[config.mk]
export PLATFORM = ihp-sg13g2
export DESIGN_NAME = seg7_scan_mux
export DESIGN_NICKNAME = d
export VERILOG_FILES = /design/src/rtl/seg7_pkg.sv /design/src/rtl/seg7_scan_mux_slot_timer.sv /design/src/rtl/seg7_scan_mux.sv
export SDC_FILE = /design/constraint.sdc
export NUM_CORES = 1
export LEC_CHECK = 0
export BUFFER_PORTS_ARGS = -buffer_cell sg13g2_buf_2
export CELL_PAD_IN_SITES_DETAIL_PLACEMENT = 2
export CELL_PAD_IN_SITES_GLOBAL_PLACEMENT = 2
export CORE_MARGIN = 20
export CORE_UTILIZATION = 36
export DETAILED_ROUTE_END_ITERATION = 7
export GPL_TIMING_DRIVEN = 0
export PLACE_DENSITY_LB_ADDON = 0.1
export SETUP_SLACK_MARGIN = 0.15
export SYNTH_ARGS = -nofsm -noshare
export SYNTH_HDL_FRONTEND = slang
export SYNTH_SLANG_ARGS = --single-unit
[constraint.sdc]
create_clock -name i_clk -period 1.1 [get_ports i_clk]
set_input_delay 0.055 -clock i_clk [delete_from_list [all_inputs] [get_ports i_clk]]
set_output_delay 0.055 -clock i_clk [all_outputs]
set_load 0.05 [all_outputs]
[src/rtl/seg7_pkg.sv]
// seg7_pkg: shared definitions for the 7-segment display path.
//   scan_state_t - SHOW/BLANK state of the digit scan FSM
//   SEG_0..SEG_9 - segment patterns {g,f,e,d,c,b,a}, 1 = lit
//   SEG_BLANK    - all segments off
//   seg7_decode  - BCD code to segment pattern; codes 10-15 give SEG_BLANK.
//                  It is also used by the single-digit decoder.
package seg7_pkg;

  typedef enum logic {
    ST_SHOW  = 1'b0,
    ST_BLANK = 1'b1
  } scan_state_t;

  localparam logic [6:0] SEG_0     = 7'b0111111;
  localparam logic [6:0] SEG_1     = 7'b0000110;
  localparam logic [6:0] SEG_2     = 7'b1011011;
  localparam logic [6:0] SEG_3     = 7'b1001111;
  localparam logic [6:0] SEG_4     = 7'b1100110;
  localparam logic [6:0] SEG_5     = 7'b1101101;
  localparam logic [6:0] SEG_6     = 7'b1111101;
  localparam logic [6:0] SEG_7     = 7'b0000111;
  localparam logic [6:0] SEG_8     = 7'b1111111;
  localparam logic [6:0] SEG_9     = 7'b1101111;
  localparam logic [6:0] SEG_BLANK = 7'b0000000;

  function automatic logic [6:0] seg7_decode(input logic [3:0] code);
    logic [6:0] seg;
    case (code)
      4'd0:    seg = SEG_0;
      4'd1:    seg = SEG_1;
      4'd2:    seg = SEG_2;
      4'd3:    seg = SEG_3;
      4'd4:    seg = SEG_4;
      4'd5:    seg = SEG_5;
      4'd6:    seg = SEG_6;
      4'd7:    seg = SEG_7;
      4'd8:    seg = SEG_8;
      4'd9:    seg = SEG_9;
      default: seg = SEG_BLANK;
    endcase
    return seg;
  endfunction

endpackage

[src/rtl/seg7_scan_mux_slot_timer.sv]
// scan_slot_timer: slot counter, digit index and SHOW/BLANK FSM for the scan mux.
// Ports:
//   i_clk, i_reset - clock and synchronous active-high reset
//   o_state        - current FSM state (SHOW or BLANK)
//   o_index        - digit currently being scanned (0..NUM_DIGITS-1)
//   o_count        - slot counter (0..REFRESH_DIV-1)
//   o_wrap         - high in the cycle whose clock edge wraps the index to 0
//   o_frame_done   - registered pulse, high in exactly the o_wrap cycle
module scan_slot_timer
  import seg7_pkg::*;
#(
  parameter int NUM_DIGITS   = 4,
  parameter int REFRESH_DIV  = 2500,
  parameter int BLANK_CYCLES = 16,
  localparam int IDX_W = $clog2(NUM_DIGITS),
  localparam int CNT_W = $clog2(REFRESH_DIV)
) (
  input  logic             i_clk,
  input  logic             i_reset,
  output scan_state_t      o_state,
  output logic [IDX_W-1:0] o_index,
  output logic [CNT_W-1:0] o_count,
  output logic             o_wrap,
  output logic             o_frame_done
);

  localparam logic [CNT_W-1:0] SHOW_LAST = CNT_W'(REFRESH_DIV - BLANK_CYCLES - 1);
  localparam logic [CNT_W-1:0] SLOT_LAST = CNT_W'(REFRESH_DIV - 1);
  localparam logic [CNT_W-1:0] SLOT_PRE  = CNT_W'(REFRESH_DIV - 2);
  localparam logic [IDX_W-1:0] IDX_LAST  = IDX_W'(NUM_DIGITS - 1);

  scan_state_t      r_state;
  logic [IDX_W-1:0] r_idx;
  logic [CNT_W-1:0] r_cnt;
  logic             r_frame_done;

  // frame_done is registered from the cycle before the wrap so that the pulse
  // lands on the wrap cycle itself; a load seen together with frame_done is
  // then the load that goes straight into the active register.
  logic w_pre_wrap;
  assign w_pre_wrap = (r_cnt == SLOT_PRE) && (r_idx == IDX_LAST);

  always_ff @(posedge i_clk) begin
    if (i_reset) begin
      r_state      <= ST_SHOW;
      r_idx        <= '0;
      r_cnt        <= '0;
      r_frame_done <= 1'b0;
    end else begin
      r_frame_done <= w_pre_wrap;
      case (r_state)
        ST_SHOW: begin
          r_cnt <= r_cnt + CNT_W'(1);
          if (r_cnt == SHOW_LAST) r_state <= ST_BLANK;
        end
        default: begin
          if (r_cnt == SLOT_LAST) begin
            r_cnt   <= '0;
            r_state <= ST_SHOW;
            r_idx   <= (r_idx == IDX_LAST) ? '0 : r_idx + IDX_W'(1);
          end else begin
            r_cnt <= r_cnt + CNT_W'(1);
          end
        end
      endcase
    end
  end

  assign o_state      = r_state;
  assign o_index      = r_idx;
  assign o_count      = r_cnt;
  assign o_wrap       = (r_state == ST_BLANK) && (r_cnt == SLOT_LAST) && (r_idx == IDX_LAST);
  assign o_frame_done = r_frame_done;

endmodule

[src/rtl/seg7_scan_mux.sv]
// seg7_scan_mux: time-multiplexes NUM_DIGITS BCD digits onto one 7-segment bus.
// Optional macro SEG7_SCAN_BRIGHTNESS_EN adds i_brightness[2:0] PWM dimming.
// Ports:
//   i_clk, i_reset   - clock and synchronous active-high reset
//   i_digits_bcd     - packed BCD, nibble i is digit i (digit 0 = LSD)
//   i_load           - captures i_digits_bcd / i_dp_mask into pending
//   i_dp_mask        - decimal point per digit
//   i_lz_blank_en    - leading-zero suppression enable
//   i_brightness     - (macro only) 7 = full on, 0 = 1/8 duty
//   o_segments       - {g,f,e,d,c,b,a}, 1 = lit
//   o_dp             - decimal point of the current digit
//   o_digit_en       - one-hot digit enable, zero during blanking
//   o_frame_done     - one-cycle pulse on the frame wrap cycle
module seg7_scan_mux
  import seg7_pkg::*;
#(
  parameter int NUM_DIGITS   = 4,
  parameter int REFRESH_DIV  = 2500,
  parameter int BLANK_CYCLES = 16
) (
  input  logic                    i_clk,
  input  logic                    i_reset,
  input  logic [4*NUM_DIGITS-1:0] i_digits_bcd,
  input  logic                    i_load,
  input  logic [NUM_DIGITS-1:0]   i_dp_mask,
  input  logic                    i_lz_blank_en,
`ifdef SEG7_SCAN_BRIGHTNESS_EN
  input  logic [2:0]              i_brightness,
`endif
  output logic [6:0]              o_segments,
  output logic                    o_dp,
  output logic [NUM_DIGITS-1:0]   o_digit_en,
  output logic                    o_frame_done
);

  localparam int IDX_W = $clog2(NUM_DIGITS);
  localparam int CNT_W = $clog2(REFRESH_DIV);

  scan_state_t      w_state;
  logic [IDX_W-1:0] w_idx;
  logic [CNT_W-1:0] w_cnt;
  logic             w_wrap;

  scan_slot_timer #(
    .NUM_DIGITS   (NUM_DIGITS),
    .REFRESH_DIV  (REFRESH_DIV),
    .BLANK_CYCLES (BLANK_CYCLES)
  ) u_timer (
    .i_clk        (i_clk),
    .i_reset      (i_reset),
    .o_state      (w_state),
    .o_index      (w_idx),
    .o_count      (w_cnt),
    .o_wrap       (w_wrap),
    .o_frame_done (o_frame_done)
  );

  // Double-buffered digit data: loads land in pending, and pending moves to
  // active only on the frame wrap so a frame never mixes old and new digits.
  logic [4*NUM_DIGITS-1:0] r_pend_bcd, r_act_bcd;
  logic [NUM_DIGITS-1:0]   r_pend_dp,  r_act_dp;

  always_ff @(posedge i_clk) begin
    if (i_reset) begin
      r_pend_bcd <= '0;
      r_pend_dp  <= '0;
      r_act_bcd  <= '0;
      r_act_dp   <= '0;
    end else begin
      if (i_load) begin
        r_pend_bcd <= i_digits_bcd;
        r_pend_dp  <= i_dp_mask;
      end
      if (w_wrap) begin
        r_act_bcd <= i_load ? i_digits_bcd : r_pend_bcd;
        r_act_dp  <= i_load ? i_dp_mask    : r_pend_dp;
      end
    end
  end

  // Leading-zero mask: walk down from the top digit while every nibble seen
  // so far is zero. Digit 0 is never part of the walk.
  logic [NUM_DIGITS-1:0] w_lz_blank;
  logic                  w_zero_run;

  always_comb begin
    w_lz_blank = '0;
    w_zero_run = 1'b1;
    for (int i = NUM_DIGITS - 1; i >= 1; i--) begin
      w_zero_run    = w_zero_run & (r_act_bcd[4*i +: 4] == 4'd0);
      w_lz_blank[i] = i_lz_blank_en & w_zero_run;
    end
  end

  logic [3:0]            w_nib;
  logic                  w_cur_dp;
  logic [NUM_DIGITS-1:0] w_onehot;
  logic                  w_gate;

  assign w_nib    = r_act_bcd[{w_idx, 2'b00} +: 4];
  assign w_cur_dp = r_act_dp[w_idx];
  assign w_onehot = NUM_DIGITS'(1) << w_idx;

`ifdef SEG7_SCAN_BRIGHTNESS_EN
  logic [2:0] w_cnt_lo;
  assign w_cnt_lo = 3'(w_cnt);
  assign w_gate   = (w_cnt_lo <= i_brightness);
`else
  // The slot counter only feeds the brightness gate.
  logic w_unused_cnt;
  assign w_unused_cnt = ^w_cnt;
  assign w_gate       = 1'b1;
`endif

  always_ff @(posedge i_clk) begin
    if (i_reset) begin
      o_segments <= SEG_BLANK;
      o_dp       <= 1'b0;
      o_digit_en <= '0;
    end else if (w_state == ST_SHOW) begin
      o_digit_en <= w_onehot & {NUM_DIGITS{w_gate}};
      o_segments <= w_lz_blank[w_idx] ? SEG_BLANK : seg7_decode(w_nib);
      o_dp       <= w_cur_dp;
    end else begin
      o_digit_en <= '0;
      o_segments <= SEG_BLANK;
      o_dp       <= 1'b0;
    end
  end

endmodule
==> impl_table.tex, run 1 <==
\begin{tabular}{lr}
\hline
Metric & Value \\
\hline
\multicolumn{2}{l}{\textbf{Status}} \\
Outcome & finished, violations left \\
Violations in the final reports & fanout limit, setup timing \\
\multicolumn{2}{l}{\textbf{Final layout}} \\
Relative area change from synthesis to final layout & 48.7\% \\
Share of post-route cells with drive strength above 1 & 0.277 \\
Final cell area excluding filler cells & 8400 µm² \\
Utilization of the core after routing & 0.556 \\
Leading cell type in the layout, fill and taps excluded & sg13g2\_tiehi \\
Final net count & 540 \\
Top library cells by usage in the layout, fill and taps aside & sg13g2\_tiehi (68), sg13g2\_dfrbpq\_1 (60), sg13g2\_buf\_1 (47), sg13g2\_buf\_2 (43), sg13g2\_inv\_1 (39) \\
\# diodes & 0 \\
Post-Layout Cell Count & 528 \\
\multicolumn{2}{l}{\textbf{Timing}} \\
Hold slack final & 0.0506 ns \\
Max-slew violation count & 0 \\
Setup Skew & 0.00580 ns \\
Max Fclk & 0.845 GHz \\
Final setup violating endpoints & 31 \\
Relative slew slack & 0.901 \\
Final critical-path share of the clock period & 1.08 \\
Number of max-fanout violations in the final report & 1 \\
Slack of the critical path & -0.0833 ns \\
RSZ-0062 raised after global routing & yes \\
Time the worst path needs with I/O delays and setup & 1.18 ns \\
Number of hold-slack violations in the final timing report & 0 \\
Worst Tran Pin Value & 0.248 ns \\
\multicolumn{2}{l}{\textbf{Power and ir drop}} \\
Sequential power share & 0.606 \\
Maximum VDD drop & 15400 µV \\
Net Sw Frac & 0.168 \\
Power density of the placed cells & 672 nW/µm² \\
Internal power consumption & 4700 µW \\
Total leakage power & 0.469 µW \\
Net switching component of the power & 948 µW \\
Part of the power in the clock network & 0.338 \\
Part of the total power dissipated in combinational logic & 0.056 \\
\multicolumn{2}{l}{\textbf{Route}} \\
Residual antenna-violating net count after detailed routing & 0 \\
Final routed wirelength across all metal layers & 13800 µm \\
Length of routed wiring on Metal2 & 8540 µm \\
Via-to-Cell Ratio & 5.18 \\
Post-detailed-route wirelength per cell & 26.1 µm \\
Detailed-routed wire length on Metal4 & 160 µm \\
Total Metal3 wirelength after detailed routing & 5080 µm \\
DRC Markers & 0 \\
Count of TritonRoute iterations in the first routing pass & 4 \\
Number of vias in the routed layout & 2737 \\
Violation count after the first detailed-route iteration & 94 \\
\multicolumn{2}{l}{\textbf{Logic synthesis}} \\
Post-synthesis average cell area & 18.0 µm² \\
Top cells by area, synth & sg13g2\_dfrbpq\_1 (59\%), sg13g2\_a21oi\_1 (10\%), sg13g2\_nand2\_1 (3.7\%) \\
Main flop type after synthesis & sg13g2\_dfrbpq\_1 \\
Yosys reg bits & 68 \\
Synth Warn \# & 1 \\
Leading area contributor after synthesis & sg13g2\_dfrbpq\_1 \\
Post-synthesis cell area & 5650 µm² \\
Synth Instances & 313 \\
Share of synthesized area occupied by flip-flops and latches & 0.590 \\
Post-synth top area share & 0.590 \\
Distinct cell type count of the synthesized netlist & 28 \\
\multicolumn{2}{l}{\textbf{CTS}} \\
Maximum buffer depth of the clock tree & 2 \\
Clock Latency Late Sink & 0.34 ns \\
H-tree level count & 4 \\
Clock tree from TritonCTS & built \\
Clock-pin slew on the worst setup and hold paths & 0.03 ns \\
Number of buffers inserted during clock tree synthesis & 17 \\
TritonCTS Sinks & 68 \\
Clock Tree Root & sg13g2\_buf\_4 \\
\multicolumn{2}{l}{\textbf{Worst setup path}} \\
Type of destination of the critical path & flip-flop \\
Critical path's slowest cell & sg13g2\_dfrbpq\_2 \\
Series of cell instances along the critical path & or2\_2, nor3\_2, nand4\_1, buf\_4, buf\_8, buf\_16, a21oi\_2, a21oi\_1 \\
Peak fanout along the critical path & 8 \\
Required time at the endpoint of the critical path & 1.31 ns \\
Arrival time worst endpoint & 1.40 ns \\
Stage delay of the slowest cell on the critical path & 0.19 ns \\
Crit path launch type & flip-flop \\
Type of the worst setup path & reg2reg \\
Register-to-Register Setup Slack & -0.08 ns \\
\multicolumn{2}{l}{\textbf{Min path}} \\
Path category of the worst min-delay check & in2reg \\
\multicolumn{2}{l}{\textbf{Placed design}} \\
Number of buffer cells added on primary ports & 34 \\
Routability cong. & 0.475 \\
Placed inst area & 6720 µm² \\
Estimated wirelength of the detail-placed design & 8600 µm \\
Post-placement cell count & 430 \\
\multicolumn{2}{l}{\textbf{Floorplanning}} \\
Initial core utilization & 0.374 \\
Core Footprint & 15100 µm² \\
Die span in y & 165 µm \\
Std cell rows & 32 \\
Die outline width & 165 µm \\
\# Taps & 0 \\
Die Outline Area & 27300 µm² \\
Boundary pin count & 37 \\
\multicolumn{2}{l}{\textbf{Global route}} \\
Overflow after GRT & 0 \\
Largest net degree at the start of global routing & 17 \\
Wire length of the first global-routing pass & 20200 µm \\
Via count of the first global-routing pass & 2988 \\
Initial antenna violation count & 0 \\
Total GRT Usage & 0.0664 \\
\multicolumn{2}{l}{\textbf{Run}} \\
Count of maximum capacitance violations & 0 \\
\hline
\end{tabular}
## final timing paths
path | start | to | cells past startpoint
setup reg to reg | u_timer.o_count[2] | r_act_bcd[14] | 8
hold reg to reg | r_act_dp[0] | r_act_dp[0] | 2
setup / recovery | u_timer.o_count[2] | r_act_bcd[14] | 8
hold / removal | i_reset | r_act_dp[3] | 4
## state kept, by name, indices dropped and copies added (netlist names)
signal                count
r_act_dp                  4
u_timer.o_count          12
o_segments                7
r_pend_bcd               16
u_timer.o_frame_done      1
u_timer.o_index           2
u_timer.o_state           1
r_act_bcd                16
r_pend_dp                 4
o_digit_en                4
o_dp                      1
## synthesized netlist by cell type, types with 2 or more instances
cell type and n:
sg13g2_a21oi_1 65, sg13g2_and2_1 8, sg13g2_and3_1 2, sg13g2_buf_1 12, sg13g2_buf_2 5, sg13g2_dfrbpq_1 68
sg13g2_inv_1 27, sg13g2_mux4_1 5, sg13g2_nand2_1 29, sg13g2_nand2b_1 20, sg13g2_nand3_1 4, sg13g2_nand4_1 4
sg13g2_nor2_1 20, sg13g2_nor2b_1 4, sg13g2_nor3_1 2, sg13g2_nor3_2 2, sg13g2_nor4_1 8, sg13g2_o21ai_1 6
sg13g2_xnor2_1 7, sg13g2_xor2_1 7
## logic make-up after synthesis
group,count (synthesis),share of synthesized area
AOI/OAI and AO/OA,72,0.117
xor gates and xnor gates,14,0.0360
buffers and inverters,45,0.0536
DFF,68,0.590
muxes,5,0.0337
other,1,0.00128
and+or+nand+nor,108,0.169
## power groups by stage
stage          sequential (µW)  clock [µW]  combinational, µW
2_1_floorplan             3470           0                126
3_3_place_gp              3450           0                215
3_5_place_dp              3450           0                227
4_1_cts                   3420        1940                291
5_1_grt                   3420        2070                349
6_report                  3420        1910                316
## timing repair
action / in CTS / in global routing
setup buffers: 30 / 11
gates resized for setup: 47 / 33
gates cloned: 0 / 0
hold buffers: 25 / 1
pin swaps: 20 / 16
endpoints found under the hold margin: 23 / 1
setup endpoints to repair: 40 / 41
## layout make-up
class | count | area (µm²)
inverters | 27 | 147
clock buffers | 19 | 406
tie cells | 68 | 494
clock inverters | 12 | 65.3
flip-flops and latches | 68 | 3350
fillers | 913 | 6700
repair buffers | 117 | 1450
multi-input cells | 199 | 2260
plain buffers | 18 | 227
## through the flow
| stage | TNS [ns] | power [µW] | setup WS, ns |
|---|---|---|---|
| after floorplan | 0 | 3600 | 0.0345 |
| after detailed placement | -11.84 | 3680 | -0.510 |
| after CTS | -1.50 | 5650 | -0.0779 |
| after global placement | -1.58 | 3660 | -0.0871 |
| final | -1.59 | 5640 | -0.0833 |
| after global routing | -3.51 | 5840 | -0.132 |
## critical path, delay by kind of cell, from the launching register on
kind | cells | cell delay [ns]
and+or+nand+nor | 3 | 0.43
AOI/OAI and AO/OA | 2 | 0.13
buffers and inverters | 3 | 0.31
DFF | 1 | 0.19
## per-layer routing
metal / part of all wire / vias to the layer above / global-route usage
Metal1: - / 1458 / -
Metal3: 0.37 / 33 / 0.0914
Metal4: 0.012 / 0 / 0
Metal5: 0 / - / 0
Metal2: 0.62 / 1246 / 0.185
(Power assumes the default switching activity.)
==> inputs of run 2 (changes only) <==
Settings changed: CORE_UTILIZATION 36 to 37, SYNTH_HIERARCHICAL set to 1.
==> run 2 against run 1 <==
Net effect: the run still ends with fanout limit, setup timing unresolved; register-to-register slack got worse by 0.08 ns; global-route usage fell by 0.48 points; combinational power shrank 9.5%; core utilization down 0.055 points; total power fell by 0.78%; count of clock-buffer cells in the layout is 2 lower; area after synthesis up 4.3%; maximum frequency shrank 6.6%; hold slack worse by 0.037 ns; clock skew down 0.0015 ns; critical path type unchanged; largest power group unchanged.
==> impl_table.tex, run 2 <==
\begin{tabular}{lr}
\hline
Metric & Value \\
\hline
\multicolumn{2}{l}{\textbf{Placed design}} \\
Routability cong. & 0.503 (was 0.475) \\
Placed inst area & 6900 µm² (was 6720 µm²) \\
Estimated wirelength of the detail-placed design & 8360 µm (was 8600 µm) \\
Number of buffer cells added on primary ports & 34 (unchanged) \\
\multicolumn{2}{l}{\textbf{Worst setup path}} \\
Arrival time worst endpoint & 1.48 ns (was 1.40 ns) \\
Series of cell instances along the critical path & nand2\_2, nand2b\_2, nor4\_2, and3\_1, buf\_8, buf\_16, buf\_16, nor2b\_1, a21oi\_1, nor2\_1 (was or2\_2, nor3\_2, nand4\_1, buf\_4, buf\_8, buf\_16, a21oi\_2, a21oi\_1) \\
Top cell by count, worst path & sg13g2\_buf\_16 \\
Crit path launch type & flip-flop (unchanged) \\
Type of destination of the critical path & flip-flop (unchanged) \\
Peak fanout along the critical path & 8 (unchanged) \\
Critical path's slowest cell & sg13g2\_dfrbpq\_2 (unchanged) \\
Type of the worst setup path & reg2reg (unchanged) \\
Required time at the endpoint of the critical path & 1.31 ns (about the same) \\
Stage delay of the slowest cell on the critical path & 0.22 ns (was 0.19 ns) \\
\multicolumn{2}{l}{\textbf{Global route}} \\
Wire length of the first global-routing pass & 19300 µm (was 20200 µm) \\
Initial antenna violation count & 0 (unchanged) \\
Largest net degree at the start of global routing & 17 (unchanged) \\
Via count of the first global-routing pass & 2859 (was 2988) \\
Total GRT Usage & 0.0616 (was 0.0664) \\
Overflow after GRT & 0 (unchanged) \\
\multicolumn{2}{l}{\textbf{Timing}} \\
Setup Skew & 0.00428 ns (was 0.00580 ns) \\
Number of max-fanout violations in the final report & 1 (unchanged) \\
Max Fclk & 0.790 GHz (was 0.845 GHz) \\
Hold slack final & 0.0137 ns (was 0.0506 ns) \\
Final setup violating endpoints & 33 (was 31) \\
Time the worst path needs with I/O delays and setup & 1.27 ns (was 1.18 ns) \\
Relative slew slack & 0.878 (was 0.901) \\
Worst Tran Pin Value & 0.305 ns (was 0.248 ns) \\
Number of hold-slack violations in the final timing report & 0 (unchanged) \\
Final critical-path share of the clock period & 1.15 (was 1.08) \\
Slack of the critical path & -0.167 ns (was -0.0833 ns) \\
Max-slew violation count & 0 (unchanged) \\
RSZ-0062 raised after global routing & yes (unchanged) \\
\multicolumn{2}{l}{\textbf{Floorplanning}} \\
\# Taps & 0 (unchanged) \\
Die span in y & 166 µm (was 165 µm) \\
Die outline width & 166 µm (was 165 µm) \\
Initial core utilization & 0.387 (was 0.374) \\
Die Outline Area & 27600 µm² (was 27300 µm²) \\
Std cell rows & 32 (unchanged) \\
Boundary pin count & 37 (unchanged) \\
Core Footprint & 15200 µm² (was 15100 µm²) \\
\multicolumn{2}{l}{\textbf{Status}} \\
Violations in the final reports & fanout limit, setup timing (unchanged) \\
Outcome & finished, violations left (unchanged) \\
\multicolumn{2}{l}{\textbf{CTS}} \\
Clock Tree Root & sg13g2\_buf\_4 (unchanged) \\
Maximum buffer depth of the clock tree & 2 (unchanged) \\
Clock Latency Late Sink & 0.34 ns (about the same) \\
TritonCTS Sinks & 68 (unchanged) \\
Clock tree from TritonCTS & built (unchanged) \\
H-tree level count & 4 (unchanged) \\
Number of buffers inserted during clock tree synthesis & 17 (unchanged) \\
Clock-pin slew on the worst setup and hold paths & 0.03 ns (about the same) \\
\multicolumn{2}{l}{\textbf{Logic synthesis}} \\
Post-synthesis average cell area & 19.1 µm² (was 18.0 µm²) \\
Post-synthesis cell area & 5890 µm² (was 5650 µm²) \\
Synth Instances & 308 (was 313) \\
Synth Warn \# & 4 (was 1) \\
Most common library cells after synthesis & sg13g2\_dfrbpq\_1 (68), sg13g2\_nor2b\_1 (43), sg13g2\_nor2\_1 (36) (was sg13g2\_dfrbpq\_1 (68), sg13g2\_a21oi\_1 (65), sg13g2\_nand2\_1 (29)) \\
Top cells by area, synth & sg13g2\_dfrbpq\_1 (57\%), sg13g2\_mux2\_1 (6.8\%), sg13g2\_nor2b\_1 (6.6\%) (was sg13g2\_dfrbpq\_1 (59\%), sg13g2\_a21oi\_1 (10\%), sg13g2\_nand2\_1 (3.7\%)) \\
Post-synth top area share & 0.565 (was 0.590) \\
Leading area contributor after synthesis & sg13g2\_dfrbpq\_1 (unchanged) \\
Distinct cell type count of the synthesized netlist & 31 (was 28) \\
Share of synthesized area occupied by flip-flops and latches & 0.565 (was 0.590) \\
Yosys reg bits & 68 (unchanged) \\
Most instantiated library cell after synthesis & sg13g2\_dfrbpq\_1 (unchanged) \\
Main flop type after synthesis & sg13g2\_dfrbpq\_1 (unchanged) \\
\multicolumn{2}{l}{\textbf{Route}} \\
DRC Markers & 0 (unchanged) \\
Number of vias in the routed layout & 2589 (was 2737) \\
Via-to-Cell Ratio & 5.28 (was 5.18) \\
Residual antenna-violating net count after detailed routing & 0 (unchanged) \\
Count of TritonRoute iterations in the first routing pass & 4 (unchanged) \\
Post-detailed-route wirelength per cell & 27.0 µm (was 26.1 µm) \\
Final routed wirelength across all metal layers & 13200 µm (was 13800 µm) \\
Violation count after the first detailed-route iteration & 156 (was 94) \\
\multicolumn{2}{l}{\textbf{Final layout}} \\
Top library cells by usage in the layout, fill and taps aside & sg13g2\_tiehi (68), sg13g2\_dfrbpq\_1 (58), sg13g2\_buf\_2 (41), sg13g2\_buf\_1 (34), sg13g2\_nor2b\_1 (32) (was sg13g2\_tiehi (68), sg13g2\_dfrbpq\_1 (60), sg13g2\_buf\_1 (47), sg13g2\_buf\_2 (43), sg13g2\_inv\_1 (39)) \\
Final cell area excluding filler cells & 8460 µm² (was 8400 µm²) \\
Number of filler cells placed in the layout & 902 (was 913) \\
Final net count & 504 (was 540) \\
Leading cell type in the layout, fill and taps excluded & sg13g2\_tiehi (unchanged) \\
\# diodes & 0 (unchanged) \\
Share of post-route cells with drive strength above 1 & 0.310 (was 0.277) \\
Relative area change from synthesis to final layout & 43.5\% (was 48.7\%) \\
\multicolumn{2}{l}{\textbf{Run}} \\
Count of maximum capacitance violations & 0 (unchanged) \\
\multicolumn{2}{l}{\textbf{Power and ir drop}} \\
Total leakage power & 0.475 µW (was 0.469 µW) \\
Maximum VDD drop & 12100 µV (was 15400 µV) \\
Power density of the placed cells & 662 nW/µm² (was 672 nW/µm²) \\
\multicolumn{2}{l}{\textbf{Min path}} \\
Path category of the worst min-delay check & in2reg (unchanged) \\
\hline
\end{tabular}
## run 2: cell types whose count changed after synthesis, sizes merged, moves of 7 or more
cell / before / now
a21oi: 65 / 26
and2: 8 / 1
inv: 27 / 11
mux2: 0 / 22
nand2: 29 / 10
nand2b: 20 / 3
nor2: 21 / 38
nor2b: 4 / 43
nor3: 4 / 14
## run 2: metrics by stage
step	utilization	setup WS [ns]	cells	power [µW]	TNS (ns)
2_1_floorplan	-	-0.176	374	3610	-3.51
3_3_place_gp	0.446	-0.462	408	3680	-9.45
3_5_place_dp	0.454	-0.718	424	3690	-16.59
4_1_cts	0.527	-0.173	480	5590	-3.46
5_1_grt	0.556	-0.247	490	5780	-5.84
6_report	0.556	-0.167	490	5600	-3.27
## run 2: logic make-up (layout without fill, tap and decap cells)
logic type | Yosys count | count (layout) | share of synthesized area
AOI/OAI and AO/OA | 33 | 33 | 0.0529
xor gates and xnor gates | 12 | 12 | 0.0296
other | 2 | 68 | 0.00246
DFF | 68 | 68 | 0.565
and+or+nand+nor | 136 | 136 | 0.208
buffers and inverters | 30 | 146 | 0.0416
muxes | 27 | 27 | 0.100
## run 2: timing repair
| action | CTS | global route |
|---|---|---|
| resized for setup | 55 | 57 |
| setup buffers | 19 | 9 |
| endpoints found under the hold margin | 10 | 1 |
| setup endpoints to repair | 37 | 41 |
| pin swaps | 14 | 21 |
| cloned | 0 | 0 |
| hold buffers | 8 | 1 |
## run 2: layout make-up
class	count	area (µm²)	area share
Buffer	19	327	0.0386
Clock buffer	17	392	0.0464
Clock inverter	12	65.3	0.00773
Inverter	11	63.5	0.00751
Multi-Input combinational cell	208	2600	0.307
Sequential cell	68	3350	0.396
Tie cell	68	494	0.0584
Timing Repair Buffer	87	1170	0.138
## run 2: where the power goes
part,switching (µW),internal (µW)
Clock,761,1130
Combinational,152,134
Sequential,16.0,3410
Total,929,4670
## run 2: worst paths after layout
check / startpoint / to / slack, ns / depth (start not counted)
worst max-delay path: u_timer/o_count[0] / r_act_dp[3] / -0.17 / 10
worst min-delay path: i_digits_bcd[0] / r_pend_bcd[0] / 0.01 / 3
worst max register to register: u_timer/o_count[0] / r_act_dp[3] / -0.17 / 10
worst min register to register: u_timer/o_count[0] / u_timer/o_count[0] / 0.33 / 1
## run 2: critical path, delay by kind of cell, from the launching register on
| family | cells | cell delay (ns) |
|---|---|---|
| buf+inv | 3 | 0.24 |
| compound gates | 1 | 0.08 |
| simple gates | 6 | 0.59 |
| flops | 1 | 0.22 |
## run 2: metal layers
| layer | routed length [µm] | GRT usage | vias to the layer above |
|---|---|---|---|
| Metal1 | - | - | 1396 |
| Metal2 | 8010 | 0.168 | 1173 |
| Metal3 | 5060 | 0.0880 | 18 |
| Metal4 | 157 | 0 | 2 |
| Metal5 | 5 | 0 | - |
